## src/rtl/spi_pkg.sv

```systemverilog
`default_nettype none
// ============================================================================
// Module      : spi_pkg
// Description : Constants shared by the SPI responder and the SPI master:
//               frame field widths, the write-select bit of the command byte
//               and the responder state encoding.
// Revision    : 1.0 - initial release
// ============================================================================
package spi_pkg;

  localparam int CMD_W         = 8;   // command-phase width in bits
  localparam int DATA_W        = 16;  // data-phase width in bits
  localparam int CMD_WRITE_BIT = 7;   // cmd[7] = 1 selects a write frame

  // Responder state encoding
  localparam logic [2:0] ST_IDLE = 3'd0;
  localparam logic [2:0] ST_CMD  = 3'd1;
  localparam logic [2:0] ST_WR   = 3'd2;
  localparam logic [2:0] ST_RD   = 3'd3;
  localparam logic [2:0] ST_DONE = 3'd4;

endpackage : spi_pkg
`default_nettype wire

```

## src/rtl/spi_sync_edge.sv

```systemverilog
`default_nettype none
// ============================================================================
// Module      : spi_sync_edge
// Description : STAGES-deep flip-flop synchronizer for one asynchronous pin,
//               with single-cycle rise/fall pulses derived from the
//               synchronized level.
// Ports       : clk, rst_n (sync, active low), din (async pin),
//               level (synchronized value), rise / fall (one-clk pulses)
// Revision    : 1.0 - initial release
// ============================================================================
module spi_sync_edge #(
  parameter int   STAGES    = 2,
  parameter logic RESET_VAL = 1'b0
) (
  input  logic clk,
  input  logic rst_n,
  input  logic din,
  output logic level,
  output logic rise,
  output logic fall
);

  logic [STAGES-1:0] r_sync;
  logic              r_prev;

  generate
    if (STAGES == 1) begin : g_single
      always_ff @(posedge clk) begin
        if (!rst_n) r_sync <= RESET_VAL;
        else        r_sync <= din;
      end
    end else begin : g_chain
      always_ff @(posedge clk) begin
        if (!rst_n) r_sync <= {STAGES{RESET_VAL}};
        else        r_sync <= {r_sync[STAGES-2:0], din};
      end
    end
  endgenerate

  always_ff @(posedge clk) begin
    if (!rst_n) r_prev <= RESET_VAL;
    else        r_prev <= r_sync[STAGES-1];
  end

  assign level = r_sync[STAGES-1];
  assign rise  = level & ~r_prev;
  assign fall  = ~level & r_prev;

endmodule : spi_sync_edge
`default_nettype wire

```

## src/rtl/spi_responder.sv

```systemverilog
`default_nettype none
// ============================================================================
// Module      : spi_responder
// Description : Mode-0 SPI slave endpoint. A frame is CMD_W command bits
//               followed by DATA_W data bits. Write frames load reg_out;
//               read frames shift tx_data (captured once per frame) out on
//               miso. All SPI pins are oversampled on clk.
// Ports       : clk, rst_n (sync, active low)
//               sck, cs_n, mosi       - SPI pins from the master
//               miso, miso_oe         - read data and its valid/enable
//               tx_data               - value returned on a read
//               reg_out, wr_strobe    - written register and update pulse
//               rd_strobe             - pulse when tx_data is captured
// Revision    : 1.0 - initial release
// ============================================================================
module spi_responder #(
  parameter int DATA_W      = spi_pkg::DATA_W,
  parameter int CMD_W       = spi_pkg::CMD_W,
  parameter int SYNC_STAGES = 2
) (
  input  logic              clk,
  input  logic              rst_n,
  input  logic              sck,
  input  logic              cs_n,
  input  logic              mosi,
  output logic              miso,
  output logic              miso_oe,
  input  logic [DATA_W-1:0] tx_data,
  output logic [DATA_W-1:0] reg_out,
  output logic              wr_strobe,
  output logic              rd_strobe
);

  import spi_pkg::*;

  localparam int CNT_W    = $clog2(DATA_W + 1);
  localparam int SETTLE_W = $clog2(SYNC_STAGES + 1);

  localparam logic [CNT_W-1:0]    C_CMD_LAST  = CNT_W'(CMD_W - 1);
  localparam logic [CNT_W-1:0]    C_DATA_LAST = CNT_W'(DATA_W - 1);
  localparam logic [CNT_W-1:0]    C_DATA_FULL = CNT_W'(DATA_W);
  localparam logic [SETTLE_W-1:0] C_SETTLED   = SETTLE_W'(SYNC_STAGES);

  logic w_sck_level, w_sck_rise, w_sck_fall;
  logic w_cs_level,  w_cs_rise,  w_cs_fall;
  logic w_mosi,      w_mosi_rise, w_mosi_fall;

  spi_sync_edge #(.STAGES(SYNC_STAGES), .RESET_VAL(1'b0)) u_sync_sck (
    .clk(clk), .rst_n(rst_n), .din(sck),
    .level(w_sck_level), .rise(w_sck_rise), .fall(w_sck_fall)
  );

  spi_sync_edge #(.STAGES(SYNC_STAGES), .RESET_VAL(1'b1)) u_sync_cs (
    .clk(clk), .rst_n(rst_n), .din(cs_n),
    .level(w_cs_level), .rise(w_cs_rise), .fall(w_cs_fall)
  );

  spi_sync_edge #(.STAGES(SYNC_STAGES), .RESET_VAL(1'b0)) u_sync_mosi (
    .clk(clk), .rst_n(rst_n), .din(mosi),
    .level(w_mosi), .rise(w_mosi_rise), .fall(w_mosi_fall)
  );

  logic [2:0]          r_state;
  logic [CNT_W-1:0]    r_bit_cnt;
  logic [CMD_W-2:0]    r_cmd;
  logic [DATA_W-2:0]   r_data;
  logic [DATA_W-1:0]   r_tx;
  logic [DATA_W-1:0]   r_reg;
  logic                r_miso;
  logic                r_miso_oe;
  logic                r_wr_strobe;
  logic                r_rd_strobe;
  logic [SETTLE_W-1:0] r_settle;
  logic                r_armed;

  // Shift register contents including the bit arriving on this rise.
  logic [CMD_W-1:0]  w_cmd_next;
  logic [DATA_W-1:0] w_data_next;
  assign w_cmd_next  = {r_cmd,  w_mosi};
  assign w_data_next = {r_data, w_mosi};

  logic w_unused;
  assign w_unused = ^{w_sck_level, w_mosi_rise, w_mosi_fall, w_cmd_next};

  // The cs_n synchronizer holds its reset value (high) for SYNC_STAGES
  // cycles after reset, so its level is only trusted once r_settle expires.
  // Frames are accepted only after cs_n has genuinely been seen high; this
  // keeps a cs_n that stayed low through reset from starting a frame.
  always_ff @(posedge clk) begin
    if (!rst_n) begin
      r_settle <= '0;
      r_armed  <= 1'b0;
    end else begin
      if (r_settle != C_SETTLED) r_settle <= r_settle + 1'b1;
      if (r_settle == C_SETTLED && w_cs_level) r_armed <= 1'b1;
    end
  end

  always_ff @(posedge clk) begin
    if (!rst_n) begin
      r_state     <= ST_IDLE;
      r_bit_cnt   <= '0;
      r_cmd       <= '0;
      r_data      <= '0;
      r_tx        <= '0;
      r_reg       <= '0;
      r_miso      <= 1'b0;
      r_miso_oe   <= 1'b0;
      r_wr_strobe <= 1'b0;
      r_rd_strobe <= 1'b0;
    end else begin
      r_wr_strobe <= 1'b0;
      r_rd_strobe <= 1'b0;
      // cs_n rising ends the frame from any state and takes priority over
      // an SCK edge detected in the same cycle.
      if (w_cs_rise) begin
        r_state   <= ST_IDLE;
        r_bit_cnt <= '0;
        r_miso    <= 1'b0;
        r_miso_oe <= 1'b0;
      end else begin
        case (r_state)
          ST_IDLE, ST_DONE: begin
            r_miso    <= 1'b0;
            r_miso_oe <= 1'b0;
            if (w_cs_fall && r_armed) begin
              r_state   <= ST_CMD;
              r_bit_cnt <= '0;
            end
          end
          ST_CMD: begin
            if (w_sck_rise) begin
              r_cmd <= w_cmd_next[CMD_W-2:0];
              if (r_bit_cnt == C_CMD_LAST) begin
                r_bit_cnt <= '0;
                if (w_cmd_next[CMD_WRITE_BIT]) begin
                  r_state <= ST_WR;
                end else begin
                  r_tx        <= tx_data;
                  r_rd_strobe <= 1'b1;
                  r_state     <= ST_RD;
                end
              end else begin
                r_bit_cnt <= r_bit_cnt + 1'b1;
              end
            end
          end
          ST_WR: begin
            if (w_sck_rise) begin
              r_data <= w_data_next[DATA_W-2:0];
              if (r_bit_cnt == C_DATA_LAST) begin
                r_reg       <= w_data_next;
                r_wr_strobe <= 1'b1;
                r_state     <= ST_DONE;
              end else begin
                r_bit_cnt <= r_bit_cnt + 1'b1;
              end
            end
          end
          ST_RD: begin
            // Bits go out on falls; the last one stays on miso until the
            // master has sampled it on the following rise.
            if (w_sck_fall && r_bit_cnt != C_DATA_FULL) begin
              r_miso    <= r_tx[DATA_W-1];
              r_tx      <= {r_tx[DATA_W-2:0], 1'b0};
              r_miso_oe <= 1'b1;
              r_bit_cnt <= r_bit_cnt + 1'b1;
            end else if (w_sck_rise && r_bit_cnt == C_DATA_FULL) begin
              r_state   <= ST_DONE;
              r_miso    <= 1'b0;
              r_miso_oe <= 1'b0;
            end
          end
          default: begin
            r_state   <= ST_IDLE;
            r_miso    <= 1'b0;
            r_miso_oe <= 1'b0;
          end
        endcase
      end
    end
  end

  assign miso      = r_miso;
  assign miso_oe   = r_miso_oe;
  assign reg_out   = r_reg;
  assign wr_strobe = r_wr_strobe;
  assign rd_strobe = r_rd_strobe;

endmodule : spi_responder
`default_nettype wire

```

## config.mk

```make
export PLATFORM = asap7
export DESIGN_NAME = spi_responder
export DESIGN_NICKNAME = d
export VERILOG_FILES = /design/src/rtl/spi_pkg.sv /design/src/rtl/spi_sync_edge.sv /design/src/rtl/spi_responder.sv
export SDC_FILE = /design/constraint.sdc
export NUM_CORES = 1
export LEC_CHECK = 0
export BUFFER_PORTS_ARGS = -buffer_cell BUFx4_ASAP7_75t_R
export CAP_MARGIN = 20
export CORE_MARGIN = 2
export CORE_UTILIZATION = 45
export CORNER = BC
export CTS_BUF_LIST = BUFx4_ASAP7_75t_R BUFx8_ASAP7_75t_R
export CTS_CLUSTER_SIZE = 10
export DETAILED_ROUTE_END_ITERATION = 8
export PLACE_DENSITY_LB_ADDON = 0.25
export SLEW_MARGIN = 20
export SYNTH_ARGS = -nofsm -noshare
export SYNTH_HDL_FRONTEND = slang
export SYNTH_SLANG_ARGS = --single-unit
export TNS_END_PERCENT = 5
```

## constraint.sdc

```tcl
# times in ps, capacitances in fF
create_clock -name clk -period 374 [get_ports clk]
set_input_delay 37.4 -clock clk [delete_from_list [all_inputs] [get_ports clk]]
set_output_delay 37.4 -clock clk [all_outputs]
set_load 0.5 [all_outputs]
```

# ---- Yosys cells after proc, flatten, opt, wreduce, memory -nomap -nowiden
# Cells that the tools add are included.
dict set report totals {
  out_inout_bits 20
  inputBits 21
  reg_bits 77
  word_cells 102
}
dict set report op_classes {
  addsub 2
  n_mux 28
  eq_ne 21
  reduce_logical 19
  bitwise_logic 15
}
# operator count
set ops {}
lappend ops {{$mux 16} 4}
lappend ops {{$pmux 16 s2} 1}
lappend ops {{$mux 5} 6}
lappend ops {{$ne 2x2->1 const B} 11}
lappend ops {{$mux 3} 7}
lappend ops {{$pmux 5 s4} 1}
lappend ops {{$pmux 3 s4} 1}
lappend ops {{$reduce_and 6->1} 2}
lappend ops {{$not 1->1} 11}
lappend ops {{$reduce_and 7->1} 1}
lappend ops {{$eq 3x2->1 const B} 2}
lappend ops {{$mux 1} 6}
lappend ops {{$reduce_and 3->1} 2}
lappend ops {{$reduce_or 2->1} 3}
lappend ops {{$add 5x1->5 const B} 1}
lappend ops {{$eq 5x3->1 const B} 1}
lappend ops {{$eq 5x4->1 const B} 1}
lappend ops {{$eq 5x5->1 const B} 1}
lappend ops {{$ne 5x5->1 const B} 1}
lappend ops {{$reduce_or 5->1} 1}
lappend ops {{$and 1x1->1} 4}
lappend ops {{$logic_and 1x1->1} 4}
lappend ops {{$pmux 1 s2} 2}
lappend ops {{$reduce_and 4->1} 1}
lappend ops {{10 further kinds} 10}

# ---- Longest topological paths before layout
# Gate-level depths: netlist of the first run.
dict set report logic_depth {
  ltp_word 6
  ltp_mapped 8
  mapped_depth_nobuf 6
}

# ---- Hierarchy
# Synthesis of the first run repeated with hierarchy kept, for this count alone.
dict set report unflattened {
  hier_cells 410
  hier_area_um2 53.232
}
# module seq_area_each_um2 area_per_inst_um2 cells_per_inst instances
set modules_own_cells {}
lappend modules_own_cells {spi_responder 20.120 48.610 380 1}
lappend modules_own_cells {{spi_sync_edge at u_sync_mosi ...} 0.875 1.560 10 2}
lappend modules_own_cells {{spi_sync_edge at u_sync_cs} 0.875 1.502 10 1}

# ---- Worst setup path before layout of the first run
# No wires, ideal clock.
dict set report synth_path {
  kind {register to register}
  startpoint {register r_state[1]}
  endpoint {register r_reg[10], in the netlist reg_out[10]}
  synth_period_minus_slack_ps 197.8
  setup_slack_ps 176.2
  arrival_time_ps 186.4
  path_stages_with_launch 9
  setup_ps 11.5
  required_time_ps 362.5
  n_path_buf 3
  path_cell_list {DFFHQNx1 > INVx4 > AND3x1 > AND3x2 > BUFx6f > AO21x1 > BUFx6f > BUFx12f > OAI22x1}
}
dict set report synth_via {
  elab_chain_len 2
}
# item line
set synth_lines {}
lappend synth_lines {{from (decl)} spi_responder.sv:63} ;# logic [2:0] r_state;
lappend synth_lines {{from (signal assigned)} spi_responder.sv:101} ;# r_state <= ST_IDLE;
lappend synth_lines {{from (signal assigned)} spi_responder.sv:117} ;# r_state <= ST_IDLE;
lappend synth_lines {{from (signal assigned)} spi_responder.sv:127} ;# r_state <= ST_CMD;
lappend synth_lines {{$eq 3x2->1} spi_responder.sv:122} ;# case (r_state)
lappend synth_lines {{$reduce_and 4->1 (no line)} -}
lappend synth_lines {{to (signal assigned)} spi_responder.sv:152} ;# r_reg <= w_data_next;
lappend synth_lines {{to (decl)} spi_responder.sv:68} ;# logic [DATA_W-1:0] r_reg;
# Every way passes these cells.
# A chain may end at the register's enable or synchronous reset.

# ---- Final worst setup path of the first run
dict set report layout_path {
  startpoint {register r_state[1]}
  endpoint {register r_reg[13], in the netlist reg_out[13]}
}
# The elaborated chain is that of the path after synthesis.

==> metrics.md, run 1 <==
| Metric | Value |
|---|---|
| Routing usage on M2 | `10.71%` |
| Final Util | `52.03%` |
| Simple-gate share of the synthesized area | `roughly 22%` |
| Wire length on M2 | `between 300 and 400 um` |
| N_diodes | `0` |
| Xor/xnor share of the synthesized area | `less than 1%` |
| Placed cell count | `468` |
| Row cnt | `38` |
| Post-CTS Setup Bufs | `0` |
| Initial Utilization | `between 40 and 50%` |
| Seq/Total Area, Yosys | `around 45%` |
| Layout Skew | `3.032 ps` |
| Critical Path Sink Type | `flop` |
| I/O pins | `between 40 and 50` |
| GR M4 Demand/Resource | `between 2 and 3%` |
| Final std cells w/o fill | `484` |
| Max Clock Freq | `between 3000 and 4000 MHz` |
| Syn Nets | `394` |
| Routed WL | `a little under 800 um` |
| Mapped Area | `50.07 um2` |
| Final hold vios | `0` |
| Mean post-synth cell area | `around 0.13 um2` |
| Setup crit start kind | `flop` |
| Main synth FF type | `DFFHQNx1` |
| HP Class | `primary input to flop` |
| Htree depth | `3` |
| TritonCTS buffer count | `9` |
| Tot GR Track Use | `4.635%` |
| DRT Pass-1 Iters | `4` |
| Synthesis Warnings | `1` |
| Setup_tns | `0 ps` |
| Worst EP required | `416 ps` |
| Clock power frac | `31.4%` |
| Post-cts hold buffer count | `0` |
| Commonest non-fill, non-tap cell in the layout | `DFFHQNx1` |
| Grt ovf | `0` |
| P_int | `around 500 uW` |
| Worst vdd ir | `between 4 and 5 mV` |
| Fraction of layout cells with a size suffix above 1 | `33.58%` |
| Clock root buffer master | `BUFx4` |
| DR vias/cell | `approximately 6.4` |
| Height of the die | `about 15 um` |
| Max FO, Critical Path | `29` |
| Register bit total from synthesis | `slightly below 80` |
| Syn Inst Count | `roughly 370` |
| M3 wire len | `between 300 and 400 um` |
| Max transition margin | `56.64%` |
| Sequential power share | `53.7%` |
| Global-route wire length before repair | `between 1000 and 1500 um` |
| Drt wl/cell | `1.605 um` |
| Max capacitance violation total | `0` |
| Most Crowded Layer GR | `M2` |
| Ys async rst share | `0%` |
| Sw Share | `approximately a quarter` |
| Worst-path clk slew | `about 18 ps` |
| Tmin final | `about 260 ps` |
| M3 Use GR | `under 10%` |
| Worst-skew pair later-pin latency | `47 ps` |
| Area post-placement | `approximately 54 um2` |
| Psw | `approximately 170 uW` |
| Synth cell types | `33` |
| Initial DRC Count | `74` |
| Largest net degree at the start of global routing | `51` |
| CTS tree | `done` |
| Logic pwr share | `approximately 15%` |
| Leak | `35.77 nW` |
| Area Overhead vs Synth | `11.71%` |
| M4 wire length | `71 um` |
| Number of remaining DRC errors | `0` |
| HPWL after detailed placement | `between 500 and 600 um` |
| Most frequent cells in the layout | `DFFHQNx1, NAND2x1, INVx1, BUFx4, OA211x2` |
| Clock Path Buffers | `2` |
| PwrDens | `~12000 nW/um2` |
| Vias in the first global route | `about 2900` |
| ANT nets after route | `0` |
| CP Class | `flop to flop` |
| Status | `finished clean` |
| Final Max Tran Viols | `0` |
| Vias | `a little over 3000` |
| Largest family of logic cells by synthesized area | `compound AO/OA/AOI/OAI gates` |
| Compound-Gate Fraction of Synth Area | `23.41%` |
| Die width | `between 10 and 15 um` |
| Worst Tran Pin Value | `roughly 140 ps` |
| Sinks on the clock net | `a little under 80` |
| Fin crit share | `around 70%` |
| Core area | `about 110 um2` |
| Nets | `424` |
| RD Place Congestion | `around 0.52` |
| Setup Viol. Count Final | `0` |
| Post-route cell area | `~56 um2` |
| Adder-cell share of the synthesized area | `0%` |
| WP data arrival | `305 ps` |
| Die ar. | `about 210 um2` |
| Final hold slack | `around 6.2 ps` |
| PostCTS Resize Cnt | `0` |
| IO Port Bufs | `40` |
| RSZ-0062 raised after global routing | `no` |
## path summary, 6_finish.rpt
| check | cells after the start | end | startpoint | slack [ps] |
|---|---|---|---|---|
| worst max-delay path | 5 | reg_out[13] | r_state[1] | 111 |
| worst min-delay path | 2 | u_sync_sck.r_sync[0] | sck | 6 |
| worst max register to register | 5 | reg_out[13] | r_state[1] | 111 |
| worst min register to register | 1 | u_sync_cs.r_sync[1] | u_sync_cs.r_sync[0] | 31 |
## cell type report
| type | count | area, um2 |
|---|---|---|
| timing repair buffer | 41 | 4.170 |
| clock buffer | 13 | 1.545 |
| inverter | 56 | 2.537 |
| multi-input combinational | 218 | 22.79 |
| fill | 536 | 51.55 |
| clock inverter | 3 | 0.2187 |
| tap | 76 | 2.216 |
| sequential | 77 | 22.45 |
## through the flow
step                      setup WS [ps]  power, mW
after global routing              103.4     0.6881
final                             111.4     0.6689
after detailed placement          110.0     0.4707
after global placement            112.9     0.4697
after CTS                         112.9     0.6730
after floorplan                   176.2     0.4606
## cell usage after synthesis, drive strengths merged (2+ instances only)
library cell | number | area share [%]
DFFHQN | 77 | 45
NAND2 | 58 | 10
INV | 56 | 5.1
OA211 | 40 | 9.3
BUF | 22 | 4.6
OAI21 | 19 | 4.4
AND3 | 15 | 2.7
OAI22 | 15 | 4.4
AND2 | 13 | 2.3
AO21 | 12 | 2.1
OA21 | 10 | 2.0
OR3 | 8 | 1.4
OR2 | 6 | 1.0
AND4 | 5 | 1.0
NOR2 | 5 | 0.99
NAND3 | 3 | 1.2
AND5 | 2 | 0.47
AOI21 | 2 | 0.47
## cells by family after synthesis
group | count (synthesis)
buffers and inverters | 78
flip-flops | 77
AND/OR/NAND/NOR | 117
AO/OA/AOI/OAI | 100
XOR/XNOR | 1
## layer usage
| layer | part of all wire [%] | vias to the layer above |
|---|---|---|
| M6 | 0 | 0 |
| M3 | 45 | 106 |
| M1 | - | 1306 |
| M5 | 2.4 | 0 |
| M7 | 0 | - |
| M2 | 44 | 1639 |
| M4 | 9.1 | 25 |
## power by group through the flow
stage | logic (mW) | registers, mW | clock network [mW]
after global placement | 0.0988 | 0.371 | 0
after CTS | 0.0998 | 0.359 | 0.214
after global routing | 0.105 | 0.360 | 0.223
final | 0.0996 | 0.359 | 0.210
after floorplan | 0.0912 | 0.369 | 0
after detailed placement | 0.0997 | 0.371 | 0
## critical path, cell delays in order, from the launching register on
cell	delay, ps
DFFHQNx1	57
INVx4	16
AND3x1	24
AND3x2	55
AO21x1	78
OAI22x1	19
## flip-flops by register name, indices dropped and copies added, names as in the netlist, 2 cells and up
signal              flops
r_bit_cnt               5
r_cmd                   7
r_data                 15
r_settle                2
r_state                 3
r_tx                   16
reg_out                16
u_sync_cs.r_sync        2
u_sync_mosi.r_sync      2
u_sync_sck.r_sync       2
(Power assumes the default switching activity.)
==> inputs of run 2 (changes only) <==
==> constraint.sdc (replaced) <==
# times in ps, capacitances in fF
create_clock -name clk -period 230 [get_ports clk]
set_input_delay 23 -clock clk [delete_from_list [all_inputs] [get_ports clk]]
set_output_delay 23 -clock clk [all_outputs]
set_load 0.5 [all_outputs]
==> run 2 against run 1 <==
Against the previous run: final cell count up 1.2%; clock power up 51%; sequential share of layout area down 0.45 points; die area unchanged.
==> metrics.md, run 2 (same netlist as run 1, synthesis figures left out) <==
| Metric | Value |
|---|---|
| Max FO, Critical Path | `31 (was 29)` |
| Max capacitance violation total | `0 (unchanged)` |
| Routed WL | `771 um (was 777 um)` |
| Setup Viol. Count Final | `0 (unchanged)` |
| Fin crit share | `91.76% (was 70.21%)` |
| Hold path depth | `3 (was 2)` |
| Row cnt | `38 (unchanged)` |
| Core area | `107.5 um2 (unchanged)` |
| Global-route wire length before repair | `1322 um (was 1304 um)` |
| Reg2reg path depth | `7 (was 5)` |
| WP data arrival | `249 ps (was 305 ps)` |
| Worst r2r dst | `r_tx[0] (was reg_out[13])` |
| Vias in the first global route | `2911 (was 2863)` |
| Initial Utilization | `46.58% (unchanged)` |
| Final hold slack | `4.436 ps (was 6.228 ps)` |
| RD Place Congestion | `0.5607 (was 0.5167)` |
| Worst-skew pair later-pin latency | `46 ps (was 47 ps)` |
| DRT Pass-1 Iters | `3 (was 4)` |
| DR vias/cell | `6.316 (was 6.355)` |
| Number of remaining DRC errors | `0 (unchanged)` |
| Nets | `432 (was 424)` |
| HPWL after detailed placement | `550.5 um (was 562.5 um)` |
| Fillcell total | `567 (was 536)` |
| CTS tree | `done (unchanged)` |
| Vias | `3095 (was 3076)` |
| ANT nets after route | `0 (unchanged)` |
| Sinks on the clock net | `77 (unchanged)` |
| Layout Skew | `3.249 ps (was 3.032 ps)` |
| Final Power | `1.068 mW (was 668.9 uW)` |
| Reg2Reg Setup Slack | `19 ps (was 111 ps)` |
| Die ar. | `211.6 um2 (unchanged)` |
| Setup_tns | `0 ps (unchanged)` |
| Worst path max stage delay | `56 ps (was 78 ps)` |
| Worst path slowest cell | `DFFHQNx1 (was AO21x1)` |
| I/O pins | `41 (unchanged)` |
| Area Overhead vs Synth | `12.96% (was 11.71%)` |
| Setup crit start kind | `flop (unchanged)` |
| Final Max Tran Viols | `0 (unchanged)` |
| Placed cell count | `473 (was 468)` |
| Die width | `14.55 um (unchanged)` |
| Critical path origin | `r_state[0] (was r_state[1])` |
| Commonest non-fill, non-tap cell in the layout | `DFFHQNx1 (unchanged)` |
| PwrDens | `18880 nW/um2 (was 11960 nW/um2)` |
| Tmin final | `211.0 ps (was 262.6 ps)` |
| Worst Tran Pin Value | `89.87 ps (was 138.8 ps)` |
| Cells along the critical path | `INVx2 -> AND3x2 -> OAI21x1 -> NAND3x2 -> BUFx6f -> AO21x1 -> AND2x2 (was INVx4 -> AND3x1 -> AND3x2 -> AO21x1 -> OAI22x1)` |
| Tot GR Track Use | `4.585% (was 4.635%)` |
| Htree depth | `3 (unchanged)` |
| Status | `finished clean (unchanged)` |
| RSZ-0062 raised after global routing | `no (unchanged)` |
| Final std cells w/o fill | `490 (was 484)` |
| Grt ovf | `0 (unchanged)` |
| Worst vdd ir | `7.061 mV (was 4.251 mV)` |
| Most frequent cells in the layout | `DFFHQNx1, NAND2x1, INVx1, BUFx4, OA211x2 (unchanged)` |
| R2r startpoint | `r_state[0] (was r_state[1])` |
| Worst-path clk slew | `16 ps (was 18 ps)` |
| Max transition margin | `71.91% (was 56.64%)` |
| Leak | `36.57 nW (was 35.77 nW)` |
| Clock Path Buffers | `2 (unchanged)` |
| Clock root buffer master | `BUFx4 (unchanged)` |
| Max Clock Freq | `4739 MHz (was 3808 MHz)` |
| Worst EP required | `268 ps (was 416 ps)` |
| Critical Path Sink Type | `flop (unchanged)` |
| Final hold vios | `0 (unchanged)` |
| IO Port Bufs | `40 (unchanged)` |
| Height of the die | `14.55 um (unchanged)` |
| Initial DRC Count | `64 (was 74)` |
| Hold_sp | `sck (unchanged)` |
| Drt wl/cell | `1.573 um (was 1.605 um)` |
| CP Class | `flop to flop (unchanged)` |
| Worst Hold End | `u_sync_sck.r_sync[0] (unchanged)` |
| Fraction of layout cells with a size suffix above 1 | `34.54% (was 33.58%)` |
| TritonCTS buffer count | `9 (unchanged)` |
| HP Class | `primary input to flop (unchanged)` |
| Largest net degree at the start of global routing | `50 (was 51)` |
| N_diodes | `0 (unchanged)` |
[run 2: cell types whose count changed in the layout (fill, tap and decap cells not counted), sizes merged]
cell,change
INV,-2
BUF,+8
[run 2: how the worst max path moves through the flow]
stage / depth (start not counted) / slack [ps] / to
3_5_place_dp: 7 / 17 / r_tx[0]
2_1_floorplan: 8 / 32 / reg_out[10]
4_1_cts: 7 / 22 / r_tx[0]
6_report: 7 / 19 / r_tx[0]
5_1_grt: 7 / 11 / r_tx[10]
3_3_place_gp: 7 / 19 / r_tx[0]
[run 2: final cells by class]
cell class	count	area (um2)	share of cell area, %
clock inverters	1	0.08748	0.1547
inverters	56	2.537	4.486
well taps	76	2.216	3.919
repair buffers	49	5.001	8.842
multi-input cells	218	22.79	40.29
clock buffers	13	1.473	2.604
flip-flops and latches	77	22.45	39.70
[run 2: through the flow]
stage | setup WS [ps] | utilization (%) | area, um2
after floorplan | 32.16 | - | 50.07
after global placement | 19.40 | 50.96 | 54.78
after detailed placement | 17.30 | 50.96 | 54.78
after CTS | 21.58 | 52.62 | 56.56
after global routing | 11.02 | 52.62 | 56.56
final | 18.96 | 52.62 | 56.56
[run 2: metal layers]
metal,track usage (%),vias to the layer above,part of all wire [%],routed length (um)
M5,1.674,0,3.2,25
M4,2.361,26,8.8,68
M2,10.62,1625,43,334
M3,7.951,124,44,342
M1,-,1320,-,-
M6,0,0,0,0
M7,0,-,0,0
[run 2: report_power, final]
part           switching [mW]  total (mW)  leakage (nW)  internal [mW]
clock network           0.162       0.317          1.21          0.155
registers              0.0280       0.584          12.6          0.556
logic                  0.0772       0.167          22.8         0.0893
[run 2: worst max-delay path: cells and delay by family (launching register included)]
family / cells / cell delay (ps)
simple gates: 3 / 58
flops: 1 / 56
buf+inv: 2 / 44
compound gates: 2 / 39
[run 2: timing repair]
action | 4_1_cts | 5_1_grt
hold buffers | 3 | 0
setup buffers | 0 | 0
gates resized for setup | 0 | 0
hold endpoints to repair | 3 | 0
